[src/rtl/spi_sched_pkg.sv]
// Shared types for the SPI host scheduler: FSM state encoding and a
// one-hot to index helper sized for the largest supported requester count.
package spi_sched_pkg;

    // Widest requester vector the helper below understands.
    localparam int MAX_REQ = 8;

    typedef enum logic [2:0] {
        IDLE  = 3'd0,
        START = 3'd1,
        WAIT  = 3'd2,
        RESP  = 3'd3,
        GAP   = 3'd4
    } state_t;

    // Index of the set bit of a one-hot vector; returns 0 for an all-zero vector.
    function automatic logic [2:0] onehot_to_idx(input logic [MAX_REQ-1:0] oh);
        logic [2:0] idx;
        idx = '0;
        for (int k = 0; k < MAX_REQ; k++) begin
            if (oh[k]) begin
                idx = 3'(k);
            end
        end
        return idx;
    endfunction

endpackage

[src/rtl/spi_sched_rr_pick.sv]
// Combinational round-robin picker: returns the first requester with req set
// at or after ptr, wrapping modulo N_REQ.
module spi_sched_rr_pick
    import spi_sched_pkg::*;
#(
    parameter  int N_REQ = 4,
    localparam int IW    = (N_REQ > 1) ? $clog2(N_REQ) : 1
) (
    input  logic [N_REQ-1:0] req,
    input  logic [IW-1:0]    ptr,
    output logic [IW-1:0]    idx,
    output logic             valid
);

    // cand[k] is the requester index k positions after ptr, wrapped.
    logic [IW:0]   sum  [N_REQ];
    logic [IW-1:0] cand [N_REQ];

    genvar gi;
    generate
        for (gi = 0; gi < N_REQ; gi++) begin : g_cand
            assign sum[gi]  = {1'b0, ptr} + (IW+1)'(gi);
            assign cand[gi] = (sum[gi] >= (IW+1)'(N_REQ))
                            ? IW'(sum[gi] - (IW+1)'(N_REQ))
                            : sum[gi][IW-1:0];
        end
    endgenerate

    // Scan from the farthest candidate back to ptr so the closest requester wins.
    always_comb begin
        idx = ptr;
        for (int k = N_REQ - 1; k >= 0; k--) begin
            if (req[cand[k]]) begin
                idx = cand[k];
            end
        end
    end

    assign valid = |req;

endmodule

[src/rtl/spi_host_scheduler.sv]
// Round-robin scheduler sharing one SPI host between N_REQ requesters.
// Each grant becomes a single-frame host transaction; the received frame is
// returned to the granted requester with a one-cycle done pulse, followed by
// a GAP_CYCLES idle gap before the next grant.
// Optional feature: define SPI_SCHED_TIMEOUT_EN to bound the WAIT state to
// TIMEOUT cycles, completing with rsp_err=1 and rsp_data=0 on expiry.
module spi_host_scheduler
    import spi_sched_pkg::*;
#(
    parameter int N_REQ      = 4,
    parameter int DATA_WIDTH = 8,
    parameter int GAP_CYCLES = 2,
    parameter int TIMEOUT    = 1024
) (
    input  logic                        clk,
    input  logic                        rst,
    input  logic [N_REQ-1:0]            req,
    input  logic [N_REQ*DATA_WIDTH-1:0] req_data,
    output logic [N_REQ-1:0]            gnt,
    output logic [N_REQ-1:0]            done,
    output logic [DATA_WIDTH-1:0]       rsp_data,
    output logic                        rsp_err,
    output logic                        busy,
    output logic                        host_tx_start,
    output logic [DATA_WIDTH-1:0]       host_tx_data,
    input  logic                        host_tx_done,
    input  logic [DATA_WIDTH-1:0]       host_rx_data
);

    localparam int IW = (N_REQ > 1) ? $clog2(N_REQ) : 1;
    localparam int GW = (GAP_CYCLES > 0) ? $clog2(GAP_CYCLES + 1) : 1;

    state_t                  state_q;
    logic [IW-1:0]           ptr_q;
    logic [IW-1:0]           ptr_d;
    logic [N_REQ-1:0]        gnt_q;
    logic [N_REQ-1:0]        gnt_d;
    logic [N_REQ-1:0]        done_q;
    logic [DATA_WIDTH-1:0]   tx_data_q;
    logic [DATA_WIDTH-1:0]   tx_data_d;
    logic [DATA_WIDTH-1:0]   rsp_data_q;
    logic                    tx_start_q;
    logic                    busy_q;
    logic [GW-1:0]           gap_cnt_q;
    logic                    gap_last;

    logic [IW-1:0]           pick_idx;
    logic                    pick_valid;
    logic [IW-1:0]           gnt_idx;

    spi_sched_rr_pick #(
        .N_REQ (N_REQ)
    ) u_pick (
        .req   (req),
        .ptr   (ptr_q),
        .idx   (pick_idx),
        .valid (pick_valid)
    );

    // Grant and frame for the requester chosen this cycle.
    assign gnt_d     = N_REQ'(1) << pick_idx;
    assign tx_data_d = req_data[pick_idx*DATA_WIDTH +: DATA_WIDTH];

    // The pointer moves to the requester after the one just served.
    assign gnt_idx = IW'(onehot_to_idx(MAX_REQ'(gnt_q)));
    assign ptr_d   = (int'(gnt_idx) == N_REQ - 1) ? '0 : gnt_idx + IW'(1);

    assign gap_last = (int'(gap_cnt_q) >= GAP_CYCLES - 1);

`ifdef SPI_SCHED_TIMEOUT_EN
    localparam int TW = $clog2(TIMEOUT + 1);

    logic [TW-1:0] wait_cnt_q;
    logic          rsp_err_q;
    logic          wait_expired;

    // Expires on the TIMEOUT-th WAIT cycle without a host completion.
    assign wait_expired = (int'(wait_cnt_q) >= TIMEOUT - 1);
    assign rsp_err      = rsp_err_q;
`else
    logic unused_timeout;

    assign unused_timeout = (TIMEOUT > 0);
    assign rsp_err        = 1'b0;
`endif

    // Main transaction FSM with all outputs registered.
    always_ff @(posedge clk or posedge rst) begin
        if (rst) begin
            state_q    <= IDLE;
            ptr_q      <= '0;
            gnt_q      <= '0;
            done_q     <= '0;
            tx_start_q <= 1'b0;
            tx_data_q  <= '0;
            rsp_data_q <= '0;
            busy_q     <= 1'b0;
            gap_cnt_q  <= '0;
`ifdef SPI_SCHED_TIMEOUT_EN
            wait_cnt_q <= '0;
            rsp_err_q  <= 1'b0;
`endif
        end else begin
            tx_start_q <= 1'b0;
            done_q     <= '0;
            case (state_q)
                IDLE: begin
                    if (pick_valid) begin
                        state_q    <= START;
                        gnt_q      <= gnt_d;
                        tx_data_q  <= tx_data_d;
                        tx_start_q <= 1'b1;
                        busy_q     <= 1'b1;
                    end
                end
                START: begin
                    // A host_tx_done seen here belongs to nothing and is dropped.
                    state_q <= WAIT;
`ifdef SPI_SCHED_TIMEOUT_EN
                    wait_cnt_q <= '0;
`endif
                end
                WAIT: begin
                    if (host_tx_done) begin
                        state_q    <= RESP;
                        done_q     <= gnt_q;
                        rsp_data_q <= host_rx_data;
`ifdef SPI_SCHED_TIMEOUT_EN
                        rsp_err_q  <= 1'b0;
                    end else if (wait_expired) begin
                        state_q    <= RESP;
                        done_q     <= gnt_q;
                        rsp_data_q <= '0;
                        rsp_err_q  <= 1'b1;
                    end else begin
                        wait_cnt_q <= wait_cnt_q + TW'(1);
`endif
                    end
                end
                RESP: begin
                    gnt_q <= '0;
                    ptr_q <= ptr_d;
                    if (GAP_CYCLES == 0) begin
                        state_q <= IDLE;
                        busy_q  <= 1'b0;
                    end else begin
                        state_q   <= GAP;
                        gap_cnt_q <= '0;
                    end
                end
                GAP: begin
                    if (gap_last) begin
                        state_q <= IDLE;
                        busy_q  <= 1'b0;
                    end else begin
                        gap_cnt_q <= gap_cnt_q + GW'(1);
                    end
                end
                default: begin
                    state_q <= IDLE;
                    gnt_q   <= '0;
                    busy_q  <= 1'b0;
                end
            endcase
        end
    end

    assign gnt           = gnt_q;
    assign done          = done_q;
    assign rsp_data      = rsp_data_q;
    assign busy          = busy_q;
    assign host_tx_start = tx_start_q;
    assign host_tx_data  = tx_data_q;

endmodule

[config.mk]
export PLATFORM = asap7
export DESIGN_NAME = spi_host_scheduler
export DESIGN_NICKNAME = d
export VERILOG_FILES = /design/src/rtl/spi_sched_pkg.sv /design/src/rtl/spi_sched_rr_pick.sv /design/src/rtl/spi_host_scheduler.sv
export SDC_FILE = /design/constraint.sdc
export NUM_CORES = 1
export LEC_CHECK = 0
export BUFFER_PORTS_ARGS = -buffer_cell BUFx2_ASAP7_75t_R
export CAP_MARGIN = 20
export CORE_MARGIN = 1
export CORE_UTILIZATION = 55
export CORNER = BC
export DETAILED_ROUTE_END_ITERATION = 8
export GPL_TIMING_DRIVEN = 0
export PLACE_DENSITY_LB_ADDON = 0.15
export SETUP_SLACK_MARGIN = 2.0
export SLEW_MARGIN = 20
export SYNTH_ARGS = -nofsm -noshare
export SYNTH_HDL_FRONTEND = slang
export SYNTH_HIERARCHICAL = 1
export SYNTH_MINIMUM_KEEP_SIZE = 0
export SYNTH_SLANG_ARGS = --single-unit
[constraint.sdc]
# times in ps, capacitances in fF
create_clock -name clk -period 520 [get_ports clk]
set_input_delay 104 -clock clk [delete_from_list [all_inputs] [get_ports clk]]
set_output_delay 104 -clock clk [all_outputs]
set_load 2 [all_outputs]
==> results of run 1 <==
[logic make-up (layout without fill, tap and decap cells)]
family,after synthesis,after routing,share of synthesized area
buf+inv,50,130,0.09695
other cells,2,34,0.002908
simple gates,57,57,0.1755
flops,33,33,0.4159
xor+xnor,1,1,0.005332
compound gates,55,55,0.3034
[metal layers]
| layer | part of all wire | routed length [um] | track usage | up-vias |
|---|---|---|---|---|
| M4 | 0.095 | 56 | 0.03586 | 73 |
| M5 | 0.11 | 64 | 0.05501 | 0 |
| M1 | - | - | - | 847 |
| M3 | 0.44 | 261 | 0.1560 | 146 |
| M7 | 0 | 0 | 0 | - |
| M2 | 0.35 | 204 | 0.1708 | 1155 |
| M6 | 0 | 0 | 0 | 0 |
[worst min path at each step]
stage,to,from,slack [ps]
after floorplan,gnt[0],gnt[0],37
after global placement,gnt[0],gnt[0],39
after detailed placement,gnt[2],gnt[2],39
after CTS,gnt[2],gnt[2],39
after global routing,gnt[2],gnt[2],40
final,gnt[2],gnt[2],40
[registers in the layout, summed over array words and instances (netlist names)]
name	flops
busy	1
done	4
gap_cnt_q	2
gnt	4
host_tx_data	8
host_tx_start	1
ptr_q	2
rsp_data	8
state_q	3
[per-stage QoR]
stage / cell area (sq um) / total power [mW] / utilization
after floorplan: 31.48 / 0.4394 / -
after global placement: 38.30 / 0.5018 / 0.7154
after detailed placement: 38.30 / 0.5060 / 0.7154
after CTS: 39.00 / 0.5637 / 0.7285
after global routing: 39.00 / 0.5809 / 0.7285
final: 39.00 / 0.5614 / 0.7285
[Yosys cell counts (2+ instances only)]
| cell type | instances |
|---|---|
| INVx2 | 4 |
| OAI22x1 | 4 |
| BUFx4f | 3 |
| NOR2x1 | 11 |
| OA21x2 | 10 |
| AND2x2 | 26 |
| OR3x1 | 2 |
| AO31x2 | 8 |
| AND4x1 | 2 |
| NAND2x2 | 2 |
| AO21x1 | 7 |
| AO211x2 | 16 |
| OR4x1 | 9 |
| BUFx6f | 2 |
| AOI22x1 | 2 |
| AOI21x1 | 4 |
| INVx1 | 34 |
| DFFASRHQNx1 | 33 |
| NAND2x1 | 2 |
| BUFx3 | 2 |
| BUFx2 | 4 |
[layout make-up]
class	instances	area, sq um
Clock inverter	2	0.1604
Timing Repair Buffer	72	5.249
Clock buffer	6	0.5395
Tie cell	34	1.487
Multi-Input combinational cell	113	14.57
Sequential cell	33	12.51
Buffer	11	1.108
Fill cell	292	14.54
Inverter	39	1.808
Tap cell	54	1.575
[power by group]
part	switching, mW	internal, mW	leakage (nW)
Combinational	0.172	0.164	13.4
Clock	0.0345	0.0239	0.484
Sequential	0.0234	0.144	3.75
[critical path: stages]
cell and delay, ps:
BUFx2 16, INVx2 7, OR3x1 18, AO32x1 24, BUFx4f 19, INVx4 13, BUFx4f 23, AO211x2 25
AO31x2 15
==> results.sh, run 1 <==
export IMPL_ys_flop_type="DFFASRHQNx1"
export IMPL_yosys_warnings=33
export IMPL_synth_seq_area_share=0.4159
export IMPL_antenna_cells=0
export IMPL_finalSetupTns_ps=0
export IMPL_fin_ws_ps=274.1
export IMPL_ys_ff_latch=33
export IMPL_wire_per_inst_um=1.613
export IMPL_drv_cap=0
export IMPL_worstHoldPathCells=1
export IMPL_ant_nets=0
export IMPL_die_y_um=9.395
export IMPL_pre_cts_ws_ps=236.8
export IMPL_r2r_start="ptr_q[1]"
export IMPL_leakagePower_nw=17.62
export IMPL_clkTransAtPathRegs_ps=25
export IMPL_final_common_cell="BUFx2"
export IMPL_ctsLongestPathBuffers=2
export IMPL_reg2reg_to="host_tx_data[3]"
export IMPL_start_kind="input pin"
export IMPL_cts_buffers=5
export IMPL_worst_slew_pin_slew_ps=203.3
export IMPL_yosysTopAreaCell="DFFASRHQNx1"
export IMPL_grt_max_degree=34
export IMPL_syn_to_final_growth_pct=29.66
export IMPL_root_buffer="BUFx2"
export IMPL_die_w_um=9.395
export IMPL_grt_pass1_wl_um=938
export IMPL_drt_first_pass_iters=3
export IMPL_avgSynthCellArea_sq_um=0.1519
export IMPL_synth_area_sq_um=30.08
export IMPL_core_area_sq_um=53.54
export IMPL_vdd_ir_drop_max_uv=2953
export IMPL_drv_slew=0
export IMPL_synth_distinct_cells=32
export IMPL_dp_cells=356
export IMPL_synth_top_area_frac=0.4159
export IMPL_cellPowerDensity_nw_per_um2=14390
export IMPL_nets=356
export IMPL_start_util=0.5618
export IMPL_vias_per_cell=6.102
export IMPL_slew_headroom=0.3648
export IMPL_min_period_ps=245.9
export IMPL_ctsHoldBuffers=0
export IMPL_timing_fmax_ghz=4.067
export IMPL_cts_num_sinks=33
export IMPL_dp_final_hpwl_um=459.2
export IMPL_hold_viol_final=0
export IMPL_path_class="in2reg"
export IMPL_dieArea_sq_um=88.27
export IMPL_layout_common_cells="81 x BUFx2, 34 x INVx1, 33 x DFFASRHQNx1, 33 x TIEHIx1, 26 x AND2x2"
export IMPL_whs_ps=39.57
export IMPL_synth_async_reset_ratio=1.000
export IMPL_grt_pass1_vias=2123
export IMPL_required_ps=544
export IMPL_drive_above_1_share=0.5290
export IMPL_cp_startpoint="req[0]"
export IMPL_drtIter0Drc=24
export IMPL_port_buffers=72
export IMPL_htreeDepth=2
export IMPL_cts_repair_resized=0
export IMPL_stdcell_count=364
export IMPL_synth_area_leaders="DFFASRHQNx1 42%, AO211x2 12%, AND2x2 7.6%"
export IMPL_syn_instance_count=198
export IMPL_insertion_delay_ps=38
export IMPL_cts_tree="done"
export IMPL_grt_ovfl_total=0
export IMPL_final_period_utilization=0.4729
export IMPL_cp_max_fo=10
export IMPL_route_detailed_drc=0
export IMPL_crit_end="host_tx_data[3]"
export IMPL_reg2reg_depth=9
export IMPL_finClkSkew_ps=3.558
export IMPL_io_pins=74
export IMPL_ff2ff_setup_slack_ps=282
export IMPL_crit_path_end_kind="flop"
export IMPL_rsz0062_at_grt="false"
export IMPL_num_vias=2221
export IMPL_grtUsageTotal=0.08422
export IMPL_drt_wl_total_um=587
export IMPL_gp_congestion=0.5385
export IMPL_rows=27
export IMPL_cp_arrival_ps=270
export IMPL_cts_setup_buffers=0
export IMPL_hold_path_class="reg2reg"
export IMPL_setup_violations_final=0
export IMPL_status="completed"
Note: power is estimated with default switching activity, not from simulation.
==> inputs of run 2 (changes only) <==
--- a/config.mk
+++ b/config.mk
@@ -5,10 +5,11 @@
 export SDC_FILE = /design/constraint.sdc
 export NUM_CORES = 1
 export LEC_CHECK = 0
+export ABC_AREA = 1
 export BUFFER_PORTS_ARGS = -buffer_cell BUFx2_ASAP7_75t_R
 export CAP_MARGIN = 20
 export CORE_MARGIN = 1
-export CORE_UTILIZATION = 55
+export CORE_UTILIZATION = 48
 export CORNER = BC
 export DETAILED_ROUTE_END_ITERATION = 8
 export GPL_TIMING_DRIVEN = 0
==> constraint.sdc (replaced) <==
# times in ps, capacitances in fF
create_clock -name clk -period 220 [get_ports clk]
set_input_delay 44 -clock clk [delete_from_list [all_inputs] [get_ports clk]]
set_output_delay 44 -clock clk [all_outputs]
set_load 2 [all_outputs]
==> results.sh, run 2 <==
export IMPL_synth_area_sq_um=33.99
export IMPL_die_y_um=10.41
export IMPL_grt_max_degree=34
export IMPL_stdcell_count=453
export IMPL_rsz0062_at_grt="true"
export IMPL_reg2reg_depth=12
export IMPL_grt_pass1_vias=2515
export IMPL_drt_wl_total_um=637
export IMPL_drive_above_1_share=0.3715
export IMPL_ctsLongestPathBuffers=2
export IMPL_wire_per_inst_um=1.406
export IMPL_whs_ps=26.39
export IMPL_drv_cap=0
export IMPL_die_w_um=10.41
export IMPL_drtIter0Drc=47
export IMPL_cellPowerDensity_nw_per_um2=43530
export IMPL_p_switching_uw=976.3
export IMPL_hp_start="host_rx_data[3]"
export IMPL_grt_ovfl_total=0
export IMPL_timing_fmax_ghz=3.929
export IMPL_core_area_sq_um=67.80
export IMPL_num_vias=2554
export IMPL_route_detailed_drc=0
export IMPL_port_buffers=71
export IMPL_crit_path_end_kind="flop"
export IMPL_dp_final_hpwl_um=501
export IMPL_yosysTopAreaCell="DFFASRHQNx1"
export IMPL_cts_num_sinks=33
export IMPL_drt_first_pass_iters=2
export IMPL_ff2ff_setup_slack_ps=-35
export IMPL_whs_endpoint="rsp_data[3]"
export IMPL_ys_top_cells_by_count="76 x INVx1, 33 x DFFASRHQNx1, 24 x NAND2x1, 20 x NAND2x2, 18 x OAI21x1"
export IMPL_internal_power_uw=977.2
export IMPL_gp_congestion=0.5177
export IMPL_yosys_warnings=33
export IMPL_critPathMaxStageDelay_ps=48
export IMPL_seq_power_share=0.192
export IMPL_cts_tree="done"
export IMPL_clkTransAtPathRegs_ps=23
export IMPL_dpl_cell_area_sq_um=42.68
export IMPL_path_common_cell="NAND2x2"
export IMPL_vdd_ir_drop_max_uv=11620
export IMPL_dp_cells=435
export IMPL_r2r_start="ptr_q[0]"
export IMPL_hold_path_class="in2reg"
export IMPL_layout_common_cells="79 x BUFx2, 72 x INVx1, 33 x DFFASRHQNx1, 33 x TIEHIx1, 27 x NAND2x2"
export IMPL_cp_max_fo=5
export IMPL_min_period_ps=254.5
export IMPL_io_pins=74
export IMPL_avgSynthCellArea_sq_um=0.1249
export IMPL_synth_distinct_cells=26
export IMPL_fin_ws_ps=-34.51
export IMPL_crit_chain="INVx2 -> XOR2x2 -> INVx5 -> NOR2x2 -> NOR2x1 -> OAI21x1 -> NAND3x1 -> NAND2x2 -> BUFx3 -> NAND2x2 -> OR4x1 -> NAND2x1"
export IMPL_leakagePower_nw=22.56
export IMPL_fin_util=0.6619
export IMPL_cts_buffers=5
export IMPL_insertion_delay_ps=37
export IMPL_cp_arrival_ps=281
export IMPL_status="finished, violations left"
export IMPL_violations="setup timing"
export IMPL_dr_wl_m4_um=66
export IMPL_finalSetupTns_ps=-380.4
export IMPL_syn_instance_count=272
export IMPL_ant_nets=0
export IMPL_synth_top_area_frac=0.3681
export IMPL_wl_m3_um=288
export IMPL_final_common_cell="BUFx2"
export IMPL_reg2reg_to="gnt[1]"
export IMPL_crit_buf_inv=3
export IMPL_root_buffer="BUFx2"
export IMPL_ys_flop_type="DFFASRHQNx1"
export IMPL_ys_ff_latch=33
export IMPL_slew_headroom=0.3795
export IMPL_grtUsageTotal=0.07499
export IMPL_syn_to_final_growth_pct=32.05
export IMPL_worstHoldPathCells=3
export IMPL_dieArea_sq_um=108.5
export IMPL_pwr_share_clk=0.090
export IMPL_final_period_utilization=1.157
export IMPL_start_kind="flop"
export IMPL_sw_frac_of_total=0.4998
export IMPL_setup_violations_final=12
export IMPL_nets=439
export IMPL_pre_cts_ws_ps=-39.42
export IMPL_synth_most_common_cell="INVx1"
export IMPL_post_route_cell_area_sq_um=44.88
export IMPL_pwr_share_comb=0.717
export IMPL_worst_slew_pin_slew_ps=198.5
export IMPL_synth_seq_area_share=0.3681
export IMPL_rows=30
export IMPL_slowest_stage="DFFASRHQNx1"
export IMPL_vias_per_cell=5.638
export IMPL_grt_pass1_wl_um=1072
export IMPL_finClkSkew_ps=2.524
export IMPL_cp_top_family="simple AND/OR/NAND/NOR gates"
export IMPL_start_util=0.5013
export IMPL_antenna_cells=0
export IMPL_required_ps=246
export IMPL_synth_area_leaders="DFFASRHQNx1 37%, INVx1 9.8%, NAND2x2 8.6%"
export IMPL_wl_m2_um=238
export IMPL_drv_slew=0
export IMPL_path_class="reg2reg"
export IMPL_htreeDepth=2
export IMPL_hold_viol_final=0
export IMPL_fin_total_pwr_mw=1.954
export IMPL_ctsHoldBuffers=0
export IMPL_synth_async_reset_ratio=1.000
-- run 2: worst reg2reg max path, stage by stage (launching register included) --
cell	delay, ps
DFFASRHQNx1	48
INVx2	15
XOR2x2	39
INVx5	13
NOR2x2	11
NOR2x1	11
OAI21x1	8
NAND3x1	11
NAND2x2	20
BUFx3	19
NAND2x2	10
OR4x1	27
NAND2x1	11
-- run 2: what timing repair did --
action	CTS	global route
setup endpoints to repair	12	12
hold endpoints to repair	0	0
resized for setup	5	2
setup buffers	6	0
cloned	3	1
pin swaps	9	5
-- run 2: layout make-up --
cell class / instances / area, sq um
Inverter: 79 / 3.645
Sequential cell: 33 / 12.51
Fill cell: 418 / 22.92
Multi-Input combinational cell: 154 / 17.71
Tap cell: 60 / 1.750
Timing Repair Buffer: 78 / 5.905
Buffer: 7 / 0.9185
Clock buffer: 8 / 0.9477
Tie cell: 34 / 1.487
-- run 2: cell families after synthesis --
kind of cell | share of synthesized area
AO/OA/AOI/OAI | 0.2166
XOR/XNOR | 0.004719
buffers and inverters | 0.1313
flip-flops | 0.3681
other | 0.002574
AND/OR/NAND/NOR | 0.2767
-- run 2: how the worst max path moves through the flow --
| stage | endpoint | start | slack, ps | depth (start not counted) |
|---|---|---|---|---|
| 2_1_floorplan | gnt[2] | ptr_q[1] | -22 | 12 |
| 3_3_place_gp | host_tx_data[7] | ptr_q[0] | -35 | 13 |
| 3_5_place_dp | host_tx_data[5] | ptr_q[0] | -39 | 13 |
| 4_1_cts | host_tx_data[5] | ptr_q[0] | -31 | 13 |
| 5_1_grt | host_tx_data[6] | ptr_q[0] | -43 | 13 |
| 6_report | gnt[1] | ptr_q[0] | -35 | 12 |
-- run 2: power groups by stage --
stage,combinational [mW],clock (mW),sequential (mW)
after CTS,1.40,0.177,0.376
after global placement,1.26,0,0.382
after floorplan,1.09,0,0.378
final,1.40,0.176,0.376
after global routing,1.46,0.185,0.381
after detailed placement,1.27,0,0.384
-- run 2: routing by layer --
layer  vias to the layer above  global-route usage  part of all wire
M7                           -                   0                 0
M6                           0                   0                 0
M5                           0             0.03344             0.069
M4                          47             0.03732              0.10
M3                         159              0.1386              0.45
M2                        1308              0.1612              0.37
M1                        1040                   -                 -
